**src/rtl/led_panel_pkg.sv**
```systemverilog
// Shared constants, FSM state type and row-sequencing helper for the LED panel scan driver.
package led_panel_pkg;

    localparam int PIXELS   = 64;
    localparam int BPP      = 3;
    localparam int ROWS     = 7;
    localparam int ROW_BITS = PIXELS * BPP;

    localparam logic [2:0] LAST_ROW  = 3'(ROWS - 1);
    localparam logic [5:0] LAST_PIX  = 6'(PIXELS - 1);

    typedef enum logic [2:0] {
        IDLE,
        LOAD,
        SHIFT,
        LATCH,
        DISPLAY,
        NEXT
    } scan_state_e;

    function automatic logic [2:0] next_row(input logic [2:0] row);
        return (row == LAST_ROW) ? 3'd0 : row + 3'd1;
    endfunction

endpackage

```
**src/rtl/panel_shift_reg.sv**
```systemverilog
// 192-bit parallel-load shift register; shifts one 3-bit pixel per step, top pixel first.
module panel_shift_reg
    import led_panel_pkg::*;
(
    input  logic                clk,
    input  logic                rst_n,
    input  logic                load,
    input  logic                shift,
    input  logic [ROW_BITS-1:0] load_data,
    output logic [BPP-1:0]      pixel
);

    logic [ROW_BITS-1:0] sr_q, sr_d;

    // Zeros fill from the bottom so a fully shifted row leaves the data lines low.
    always_comb begin
        sr_d = sr_q;
        if (load) begin
            sr_d = load_data;
        end else if (shift) begin
            sr_d = {sr_q[ROW_BITS-BPP-1:0], {BPP{1'b0}}};
        end
    end

    always_ff @(posedge clk or negedge rst_n) begin
        if (!rst_n) begin
            sr_q <= '0;
        end else begin
            sr_q <= sr_d;
        end
    end

    assign pixel = sr_q[ROW_BITS-1 -: BPP];

endmodule

```
**src/rtl/bitmap_scan_driver.sv**
```systemverilog
// Seven-row, 64-pixel RGB LED panel scan driver: shift, latch, display, advance row.
// Optional tear-free frame buffering is enabled with `define BITMAP_SCAN_DOUBLE_BUFFER_EN.
module bitmap_scan_driver
    import led_panel_pkg::*;
#(
    parameter int unsigned CLK_DIV = 2,
    parameter int unsigned ON_TIME = 64
)(
    input  logic                clk,
    input  logic                rst_n,
    input  logic                en,
    input  logic [ROW_BITS-1:0] bitmap0,
    input  logic [ROW_BITS-1:0] bitmap1,
    input  logic [ROW_BITS-1:0] bitmap2,
    input  logic [ROW_BITS-1:0] bitmap3,
    input  logic [ROW_BITS-1:0] bitmap4,
    input  logic [ROW_BITS-1:0] bitmap5,
    input  logic [ROW_BITS-1:0] bitmap6,
    output logic                panel_r,
    output logic                panel_g,
    output logic                panel_b,
    output logic                panel_sclk,
    output logic                panel_lat,
    output logic                panel_oe_n,
    output logic [2:0]          row_addr,
    output logic                frame_done
);

    localparam logic [7:0]  DIV_LAST = 8'(CLK_DIV - 1);
    localparam logic [15:0] ON_LAST  = 16'(ON_TIME - 1);

    scan_state_e         state_q, state_d;
    logic [2:0]          pend_q, pend_d;
    logic [7:0]          div_cnt_q, div_cnt_d;
    logic [5:0]          pix_cnt_q, pix_cnt_d;
    logic [15:0]         on_cnt_q, on_cnt_d;
    logic                sclk_q, sclk_d;
    logic                lat_q, lat_d;
    logic                oe_n_q, oe_n_d;
    logic [2:0]          row_addr_q, row_addr_d;
    logic                frame_done_q, frame_done_d;
    logic                sr_load, sr_shift;
    logic [ROW_BITS-1:0] load_data;
    logic [BPP-1:0]      pixel;
    logic [ROW_BITS-1:0] live_rows [ROWS];

    assign live_rows[0] = bitmap0;
    assign live_rows[1] = bitmap1;
    assign live_rows[2] = bitmap2;
    assign live_rows[3] = bitmap3;
    assign live_rows[4] = bitmap4;
    assign live_rows[5] = bitmap5;
    assign live_rows[6] = bitmap6;

`ifdef BITMAP_SCAN_DOUBLE_BUFFER_EN
    logic [ROW_BITS-1:0] shadow_q [ROWS];
    logic [ROW_BITS-1:0] shadow_d [ROWS];

    // Row 0 loads straight from the live input while the whole frame is snapshotted.
    always_comb begin
        shadow_d = shadow_q;
        if (state_q == LOAD && pend_q == 3'd0) begin
            shadow_d = live_rows;
        end
        load_data = (pend_q == 3'd0) ? live_rows[0] : shadow_q[pend_q];
    end

    always_ff @(posedge clk or negedge rst_n) begin
        if (!rst_n) begin
            for (int i = 0; i < ROWS; i++) begin
                shadow_q[i] <= '0;
            end
        end else begin
            shadow_q <= shadow_d;
        end
    end
`else
    always_comb begin
        load_data = live_rows[pend_q];
    end
`endif

    always_comb begin
        state_d      = state_q;
        pend_d       = pend_q;
        div_cnt_d    = div_cnt_q;
        pix_cnt_d    = pix_cnt_q;
        on_cnt_d     = on_cnt_q;
        sclk_d       = sclk_q;
        row_addr_d   = row_addr_q;
        sr_load      = 1'b0;
        sr_shift     = 1'b0;

        case (state_q)
            IDLE: begin
                if (en) begin
                    state_d = LOAD;
                end
            end
            LOAD: begin
                sr_load   = 1'b1;
                pix_cnt_d = LAST_PIX;
                div_cnt_d = '0;
                sclk_d    = 1'b0;
                state_d   = SHIFT;
            end
            // Each pixel: CLK_DIV cycles low, CLK_DIV high; data moves only on the falling step.
            SHIFT: begin
                if (div_cnt_q == DIV_LAST) begin
                    div_cnt_d = '0;
                    if (!sclk_q) begin
                        sclk_d = 1'b1;
                    end else begin
                        sclk_d   = 1'b0;
                        sr_shift = 1'b1;
                        if (pix_cnt_q == '0) begin
                            state_d = LATCH;
                        end else begin
                            pix_cnt_d = pix_cnt_q - 6'd1;
                        end
                    end
                end else begin
                    div_cnt_d = div_cnt_q + 8'd1;
                end
            end
            LATCH: begin
                on_cnt_d = '0;
                state_d  = DISPLAY;
            end
            DISPLAY: begin
                if (on_cnt_q == ON_LAST) begin
                    state_d = NEXT;
                end else begin
                    on_cnt_d = on_cnt_q + 16'd1;
                end
            end
            NEXT: begin
                pend_d = next_row(pend_q);
                if (pend_q == LAST_ROW) begin
                    state_d = en ? LOAD : IDLE;
                end else begin
                    state_d = LOAD;
                end
            end
            default: begin
                state_d = IDLE;
            end
        endcase

        // Outputs are decoded from the next state so they line up with the state register.
        lat_d        = (state_d == LATCH);
        oe_n_d       = (state_d != DISPLAY);
        frame_done_d = (state_d == NEXT) && (pend_q == LAST_ROW);
        if (state_d == LATCH) begin
            row_addr_d = pend_q;
        end
    end

    always_ff @(posedge clk or negedge rst_n) begin
        if (!rst_n) begin
            state_q      <= IDLE;
            pend_q       <= '0;
            div_cnt_q    <= '0;
            pix_cnt_q    <= '0;
            on_cnt_q     <= '0;
            sclk_q       <= 1'b0;
            lat_q        <= 1'b0;
            oe_n_q       <= 1'b1;
            row_addr_q   <= '0;
            frame_done_q <= 1'b0;
        end else begin
            state_q      <= state_d;
            pend_q       <= pend_d;
            div_cnt_q    <= div_cnt_d;
            pix_cnt_q    <= pix_cnt_d;
            on_cnt_q     <= on_cnt_d;
            sclk_q       <= sclk_d;
            lat_q        <= lat_d;
            oe_n_q       <= oe_n_d;
            row_addr_q   <= row_addr_d;
            frame_done_q <= frame_done_d;
        end
    end

    panel_shift_reg u_shift_reg (
        .clk       (clk),
        .rst_n     (rst_n),
        .load      (sr_load),
        .shift     (sr_shift),
        .load_data (load_data),
        .pixel     (pixel)
    );

    assign panel_r    = pixel[2];
    assign panel_g    = pixel[1];
    assign panel_b    = pixel[0];
    assign panel_sclk = sclk_q;
    assign panel_lat  = lat_q;
    assign panel_oe_n = oe_n_q;
    assign row_addr   = row_addr_q;
    assign frame_done = frame_done_q;

endmodule

```
**config.mk**
```make
export PLATFORM = ihp-sg13g2
export DESIGN_NAME = bitmap_scan_driver
export DESIGN_NICKNAME = d
export VERILOG_FILES = /design/src/rtl/led_panel_pkg.sv /design/src/rtl/panel_shift_reg.sv /design/src/rtl/bitmap_scan_driver.sv
export SDC_FILE = /design/constraint.sdc
export NUM_CORES = 1
export LEC_CHECK = 0
export ABC_AREA = 1
export BUFFER_PORTS_ARGS = -buffer_cell sg13g2_buf_2
export CAP_MARGIN = 20
export CORE_AREA = 24 24 435 438
export CTS_CLUSTER_DIAMETER = 100
export DETAILED_ROUTE_END_ITERATION = 6
export DIE_AREA = 0 0 459 462
export PLACE_DENSITY = 0.49
export SETUP_SLACK_MARGIN = 0.2
export SYNTH_ARGS = -nofsm -noshare
export SYNTH_HDL_FRONTEND = slang
export SYNTH_SLANG_ARGS = --single-unit
```
**constraint.sdc**
```tcl
create_clock -name clk -period 1.4 [get_ports clk]
set_input_delay 0.07 -clock clk [delete_from_list [all_inputs] [get_ports clk]]
set_output_delay 0.07 -clock clk [all_outputs]
set_load 0.005 [all_outputs]
```
======== Word level (Yosys, flattened, before mapping) ========
Index checks and enable logic that the tools add are counted.
word-level totals
  flip-flop bits (word level) ............. 235
  bits in latches ......................... 0
  bits in writable memories ............... 0
  bits in read-only memories .............. 0
  bits of input ports ..................... 1347
  output and inout port bits .............. 10
  logic and storage cells ................. 70
  memories kept ........................... 0
operators by class
  add/sub/neg operators ................... 4
  $mul .................................... 0
  div/mod/pow operators ................... 0
  order comparisons ....................... 1
  eq/ne operators ......................... 15
  shift operators ......................... 0
  mux-type cells .......................... 29
  bitwise operators ....................... 1
  reductions and logical operators ........ 9
operators with widths
  cell                     count
  $mux W192                4
  $bmux W192 S3            1
  $pmux W16 S2             1
  $mux W3                  6
  $mux W6                  3
  $pmux W3 S6              1
  $add A16 B1 Y16 const B  1
  $eq A16 B6 Y1 const B    1
  $mux W16                 1
  $pmux W8 S2              1
  $eq A3 B3 Y1 const B     4
  $pmux W6 S2              1
  $eq A3 B2 Y1 const B     3
  $add A8 B1 Y8 const B    1
  $eq A8 B1 Y1 const B     1
  $mux W1                  8
  $mux W8                  1
  $ne A2 B2 Y1 const B     4
  $logic_not A6 Y1         1
  $reduce_bool A2 Y1       3
  $sub A6 B1 Y6 const B    1
  $ge A4 B4 Y1 const B     1
  $not A3 Y4               1
  $reduce_and A2 Y1        2
  7 further kinds          7

======== Logic depth before layout (Yosys ltp) ========
Gate-level depths: netlist of run 1.
  depth in word-level cells ............... 7
  mapped depth ............................ 14
  mapped depth without buffers ............ 12

======== Hierarchy ========
A second synthesis of run 1 with hierarchy kept.
second synthesis, totals
  cell total of the unflattened synthesis .. 2825
  area, all modules ....................... 38880.5 µm²
modules (own cells, without submodules)
  module              instances  cells each  area an instance (µm²)  seq. area each (µm²)
  bitmap_scan_driver  1          1779        21562.0                 2106.5
  panel_shift_reg     1          1046        17318.4                 9405.8

======== Worst setup path after synthesis of run 1 ========
Ideal clock, no wire load.
  kind .................................... register to register
  from .................................... register pend_q[2] (netlist name)
  to ...................................... register on_cnt_q[7]
  library setup time ...................... 0.118 ns
  arrival time ............................ 1.028 ns
  data required time ...................... 1.282 ns
  slack ................................... 0.254 ns
  cell stages (with the launch flop) ...... 15
  buffers on the path ..................... 3
  clock period less this slack ............ 1.146 ns
  path through ............................ dfrbpq_1 buf_4 nand2_2 nor2_2 buf_8 nor2_1 a21oi_2 nand2_2 nor3_2 buf_8 inv_8 nor2_2 nand2_2 nand2_1 nor2_1
RTL lines
  element               line                       source
  to (signal assigned)  bitmap_scan_driver.sv:176  on_cnt_q <= on_cnt_d;
  to (decl)             bitmap_scan_driver.sv:36   logic [15:0] on_cnt_q, on_cnt_d;

======== Worst setup path after layout of run 1 ========
  from .................................... register pend_q[0]
  to ...................................... register u_shift_reg.sr_q[181]
between the ends
  cells in the longest elaborated chain, start to end .. 5
ends and longest elaborated chain
  element                                        line                       source
  from (decl)                                    bitmap_scan_driver.sv:33   logic [2:0] pend_q, pend_d;
  from (signal assigned)                         bitmap_scan_driver.sv:173  pend_q <= pend_d;
  $not A3 Y4 (implied by the code)               bitmap_scan_driver.sv:79   load_data = live_rows[pend_q];
  $bmux W192 S3                                  bitmap_scan_driver.sv:79
  $mux W192 (implied by the code) (2 in series)  bitmap_scan_driver.sv:79
  $mux W192                                      panel_shift_reg.sv:18      if (load) begin
  to (signal assigned)                           panel_shift_reg.sv:29      sr_q <= sr_d;
  to (decl)                                      panel_shift_reg.sv:13      logic [ROW_BITS-1:0] sr_q, sr_d;
Every way passes these cells. The select of a mux whose other input is x is not followed.
A chain may end at the register's enable or synchronous reset.

==> impl_metrics.ini, run 1 <==
[worst_setup_path]
crit_path_max_incr_delay_ns = 0.25
worstPathRequired_ns = 1.56
crit_family = buffers and inverters
cp_max_fo = 8
slowest_stage = nand3b_1
path_buf_inv = 7
crit_top_cell = buf_16
path_cells = inv_4 -> buf_16 -> buf_16 -> buf_8 -> buf_16 -> buf_8 -> o21ai_1 -> a21oi_1 -> nand3b_1 -> buf_4 -> nand3_1 -> o21ai_1
crit_type = reg -> reg
crit_arrival_ns = 1.63
end_kind = register
cp-start-kind = register

[detailed_routing]
via_count = 33144
drt-metal2-wl_um = 115000
metal4_wirelength_um = 10200
ant_nets = 0
drc_errors = 0
routedWlPerCell_um = 44.6
avgViaCountPerCell = 6.05
dr.pass1.iters = 5
wl_metal3_um = 118000
drt_wl_total_um = 245000
initialDrtViolationCount = 2786

[sta]
fin_ws_ns = -0.0735
finalClockSkew_ns = 0.00836
grt_setup_unrepaired = true
period_needed_ns = 1.47
drv_slew = 0
slew_headroom_pct = 85.9
max_freq_mhz = 679
period_share_pct = 105
setup_viol = 55
hold_viol_final = 0
drv_fanout = 0
tightest_slew_ns = 0.353

[outcome]
status = complete, but fails checks
violations = negative setup slack

[logic_synthesis]
synth.area.top_cells = dfrbpq_1, nand2b_1, a21oi_1
synth.avg_cell_area_um2 = 11.9
yosys.area.top_type = dfrbpq_1
ys_seq_elements = 235
synth_area_um2 = 40400
synthesis.nets = 4727
synthCells = 3380
ys_types = 29
netlist.area_leader.share_pct = 28.5
synth_seq_area_share_pct = 28.5
yosysWarnings = 1

[pwr]
leakagePower_nw = 6720
seq_power_share_pct = 49.6
power_frac_clock_pct = 37.1
p_comb_share_pct = 13.2
vdd_ir_drop_max_uv = 6820
intPower_mw = 15.1
p_per_area_nw_per_um2 = 267
p_sw_share_pct = 18.6
switchingPower_mw = 3.45
p_total_mw = 18.6

[finish]
final_cells = 5482
multi_input_area_um2 = 24000
final-seq-area_um2 = 11500
fillers = 10933
mostFrequentLayoutCell = buf_2
stdcell_area_um2 = 69400
drive_above_1_share_pct = 42.0
utilization_pct = 41.4
final_cell_mix = buf_2, nand2b_1, nand3_1, inv_1, buf_1
syn_to_final_growth_pct = 72.0
nets = 6819

[placement]
place_congestion = 0.656
place_inst = 5294
numPortBuffers = 1356
placed_area_um2 = 59500
hpwl_um = 215000

[global_routing]
grt_max_degree = 9
grt-ovfl-total = 0
antenna_found_initial = 23
track_usage_pct = 14.1
first_global_vias = 33115
grt_pass1_wl_um = 314000

[clocking]
numCtsBuffers = 41
htreeDepth = 3
clockRootBuffer = buf_16
clk_latency_ns = 0.28
path_clk_slew_ns = 0.03
clock_sinks = 235
cts_tree = built
clk_path_buf_depth = 3

[run]
max-cap-violations = 0

[floorplan]
nWellTaps = 0
fp-row-count = 108
die_area_um2 = 212000
start_util_pct = 24.1
die_w_um = 459
io-pin-count = 1357
die_h_um = 462
coreArea_um2 = 168000

[hold_path]
hold_class = in -> reg
-- synth_stat cells, drive strengths merged --
| library cell | instances |
|---|---|
| nor3 | 20 |
| dfrbpq | 235 |
| nand4 | 3 |
| a221oi | 77 |
| and3 | 1 |
| nor2 | 77 |
| nand2b | 431 |
| a21oi | 401 |
| o21ai | 294 |
| buf | 318 |
| nand3b | 142 |
| mux2 | 1 |
| inv | 392 |
| a21o | 52 |
| nor2b | 8 |
| a22oi | 289 |
| nand3 | 386 |
| nand2 | 253 |
-- area by class of cell --
cell class	instances	area share (%)
diodes	5	0.0392
multi-input cells	2435	34.5
flip-flops and latches	235	16.6
inverters	392	3.25
clock buffers	43	2.81
repair buffers	2367	42.7
clock inverters	5	0.0523
-- cell families after synthesis --
kind of cell,synth area share [%]
AOI/OAI and AO/OA,27.8
buffers and inverters,13.8
DFF,28.5
muxes,0.0449
and+or+nand+nor,29.8
-- repair_timing --
item                                   4_1_cts  5_1_grt
endpoints found under the hold margin        0        0
pin swaps                                  129      278
resized for setup                          362      432
setup endpoints to repair                  222      222
hold buffers                                 0        0
setup buffers                               68       68
-- sequential cells by signal, summed over array words and instances, names as in the netlist --
signal	flops
div_cnt_q	8
frame_done	1
on_cnt_q	16
panel_lat	1
panel_oe_n	1
panel_sclk	1
pend_q	3
pix_cnt_q	6
row_addr	3
state_q	3
u_shift_reg.sr_q	192
-- worst reg2reg max path, stage by stage, from the launching register on --
cell and delay, ns:
dfrbpq_2 0.21, inv_4 0.06, buf_16 0.10, buf_16 0.10, buf_8 0.07, buf_16 0.07
buf_8 0.07, o21ai_1 0.10, a21oi_1 0.08, nand3b_1 0.25, buf_4 0.16, nand3_1 0.04
o21ai_1 0.04
-- worst paths after layout --
check                             from               endpoint  slack (ns)  cells after the start
min in group asynchronous        rst_n            on_cnt_q[6]        0.26                      2
setup / recovery             pend_q[0]  u_shift_reg.sr_q[181]       -0.07                     12
hold reg to reg            row_addr[2]            row_addr[2]        0.29                      2
max in group asynchronous        rst_n  u_shift_reg.sr_q[172]        0.74                      3
setup reg to reg             pend_q[0]  u_shift_reg.sr_q[181]       -0.07                     12
hold / removal             bitmap6[74]   u_shift_reg.sr_q[74]        0.12                      5
-- layer usage --
layer / vias to the layer above / part of all wire [%] / global-route usage, %
Metal2: 15810 / 47 / 31.7
Metal5: - / 0.36 / 0.137
Metal3: 1185 / 48 / 24.7
Metal1: 16105 / - / -
Metal4: 44 / 4.2 / 0.229
-- power by group through the flow --
stage | clock, mW | sequential, mW | combinational (mW)
floorplan | 0 | 9.23 | 0.644
global placement | 0 | 9.27 | 2.37
detailed placement | 0 | 9.27 | 2.38
CTS | 6.89 | 9.21 | 2.40
global route | 7.15 | 9.22 | 2.63
finish | 6.89 | 9.21 | 2.46
-- through the flow --
step / setup TNS (ns) / hold WS (ns) / setup WS (ns)
floorplan: 0 / 0.167 / 0.254
global placement: -11.27 / 0.280 / -0.214
detailed placement: -25.18 / 0.282 / -0.424
CTS: -2.36 / 0.0501 / -0.0797
global route: -14.05 / 0.0813 / -0.167
finish: -1.47 / 0.118 / -0.0735
(Power assumes the default switching activity.)
==> run 2: changes to the inputs <==
--- a/config.mk
+++ b/config.mk
@@ -12,7 +12,6 @@
 export CTS_CLUSTER_DIAMETER = 100
 export DETAILED_ROUTE_END_ITERATION = 6
 export DIE_AREA = 0 0 459 462
-export PLACE_DENSITY = 0.49
 export SETUP_SLACK_MARGIN = 0.2
 export SYNTH_ARGS = -nofsm -noshare
 export SYNTH_HDL_FRONTEND = slang
==> impl_metrics.ini, run 2 (synthesized netlist as in run 1, its figures left out) <==
[hold_path]
hold_path_startpoint = bitmap2[138]
min_to = u_shift_reg.sr_q[138]
min_delay_path_depth = 5
hold_class = in -> reg

[finish]
final_cells = 5497
largest_reg_flops = 192
mostFrequentLayoutCell = buf_2
fillers = 10536
nets = 6833
final-seq-area_um2 = 11500
reg_top3 = u_shift_reg.sr_q x192, on_cnt_q x16, div_cnt_q x8
drive_above_1_share_pct = 42.3
stdcell_area_um2 = 70800
top_register = u_shift_reg.sr_q
multi_input_area_um2 = 24200
final_cell_mix = buf_2, nand2b_1, nand3_1, inv_1, buf_1
syn_to_final_growth_pct = 75.4

[outcome]
violations = negative setup slack
status = complete, but fails checks

[worst_setup_path]
crit_path_max_incr_delay_ns = 0.18
slowest_stage = dfrbpq_2
cp_max_fo = 2
reg2reg_depth = 20
worstPathRequired_ns = 1.55
path_cells = nor2_2 -> nand3_1 -> nor2_2 -> buf_2 -> buf_2 -> buf_2 -> buf_2 -> buf_2 -> buf_2 -> buf_2 -> buf_2 -> buf_2 -> buf_2 -> buf_2 -> buf_2 -> inv_2 -> a21oi_2 -> inv_2 -> o21ai_1 -> a21oi_1
crit_type = reg -> reg
reg2reg_slack_ns = -0.25
end_kind = register
rr_startpoint = div_cnt_q[4]
cp-start-kind = register
crit_top_cell = buf_2
reg2reg_to = div_cnt_q[1]
crit_arrival_ns = 1.80

[global_routing]
grt_max_degree = 9
track_usage_pct = 14.5
grt_pass1_wl_um = 323000
grt-ovfl-total = 0
first_global_vias = 33365
antenna_found_initial = 27

[detailed_routing]
initialDrtViolationCount = 3466
avgViaCountPerCell = 6.26
dr.pass1.iters = 5
ant_nets = 0
routedWlPerCell_um = 46.5
via_count = 34423
drc_errors = 0
drt_wl_total_um = 256000

[clocking]
cts_tree = built
clk_path_buf_depth = 3
htreeDepth = 3
numCtsBuffers = 40
clockRootBuffer = buf_16
clk_latency_ns = 0.28
ctsHoldBuffers = 0
path_clk_slew_ns = 0.03
clock_sinks = 235

[placement]
place_inst = 5275
numPortBuffers = 1356
place_congestion = 0.675
hpwl_um = 224000
placed_area_um2 = 59400

[sta]
slew_headroom_pct = 84.0
tightest_slew_ns = 0.400
setup_tns_ns = -21.53
grt_setup_unrepaired = true
hold_viol_final = 0
finalClockSkew_ns = 0.00813
setup_viol = 212
fin_ws_ns = -0.251
drv_slew = 0
period_share_pct = 118
period_needed_ns = 1.65
max_freq_mhz = 606
drv_fanout = 0

[pwr]
leakagePower_nw = 6720
p_per_area_nw_per_um2 = 262
vdd_ir_drop_max_uv = 10700

[floorplan]
die_h_um = 462
die_area_um2 = 212000
coreArea_um2 = 168000
io-pin-count = 1357
die_w_um = 459
fp-row-count = 108
nWellTaps = 0
start_util_pct = 24.1

[run]
max-cap-violations = 0
run 2: what timing repair did:
action,4_1_cts,5_1_grt
endpoints found under the hold margin,0,0
setup buffers,73,96
pin swaps,151,221
resized for setup,324,528
endpoints found under the setup margin,221,228
run 2: worst max-delay path by stage:
stage	from	endpoint	slack, ns	depth (start not counted)
final	div_cnt_q[4]	div_cnt_q[1]	-0.25	20
after global routing	div_cnt_q[4]	on_cnt_q[7]	-0.33	19
after CTS	pend_q[0]	u_shift_reg.sr_q[56]	-0.1	12
after detailed placement	state_q[0]	u_shift_reg.sr_q[159]	-0.32	10
after global placement	state_q[0]	u_shift_reg.sr_q[159]	-0.34	10
after floorplan	pend_q[2]	on_cnt_q[7]	0.25	14
run 2: routing by layer:
metal   routed length, um  up-vias  GRT usage, %
Metal5               1050        -         0.105
Metal4              18800       77          1.26
Metal3             120000     1902          25.1
Metal2             116000    16319          32.4
Metal1                  -    16125             -
run 2: where the power goes:
part           internal, mW  switching (mW)
Combinational          1.48            1.02
Clock                  4.48            2.35
Sequential             9.12          0.0919
Total                  15.1            3.46
run 2: critical path, delay by kind of cell, from the launching register on:
kind | cells | cell delay [ns]
buffers and inverters | 14 | 0.93
AOI/OAI and AO/OA | 3 | 0.16
DFF | 1 | 0.18
and+or+nand+nor | 3 | 0.25
run 2: cell type report:
class	count	share of cell area, %
Clock inverter	2	0.0154
Clock buffer	44	2.76
Antenna cell	7	0.0538
Sequential cell	235	16.3
Multi-Input combinational cell	2435	34.1
Timing Repair Buffer	2382	43.5
Inverter	392	3.23
run 2: per-stage QoR:
stage / total power [mW] / utilization [%] / setup slack [ns] / hold slack (ns)
2_1_floorplan: 9.88 / - / 0.254 / 0.167
3_3_place_gp: 11.7 / 35.4 / -0.341 / 0.280
3_5_place_dp: 11.7 / 35.4 / -0.316 / 0.283
4_1_cts: 18.5 / 38.6 / -0.0969 / 0.0338
5_1_grt: 19.0 / 42.2 / -0.331 / 0.0818
6_report: 18.5 / 42.2 / -0.251 / 0.120
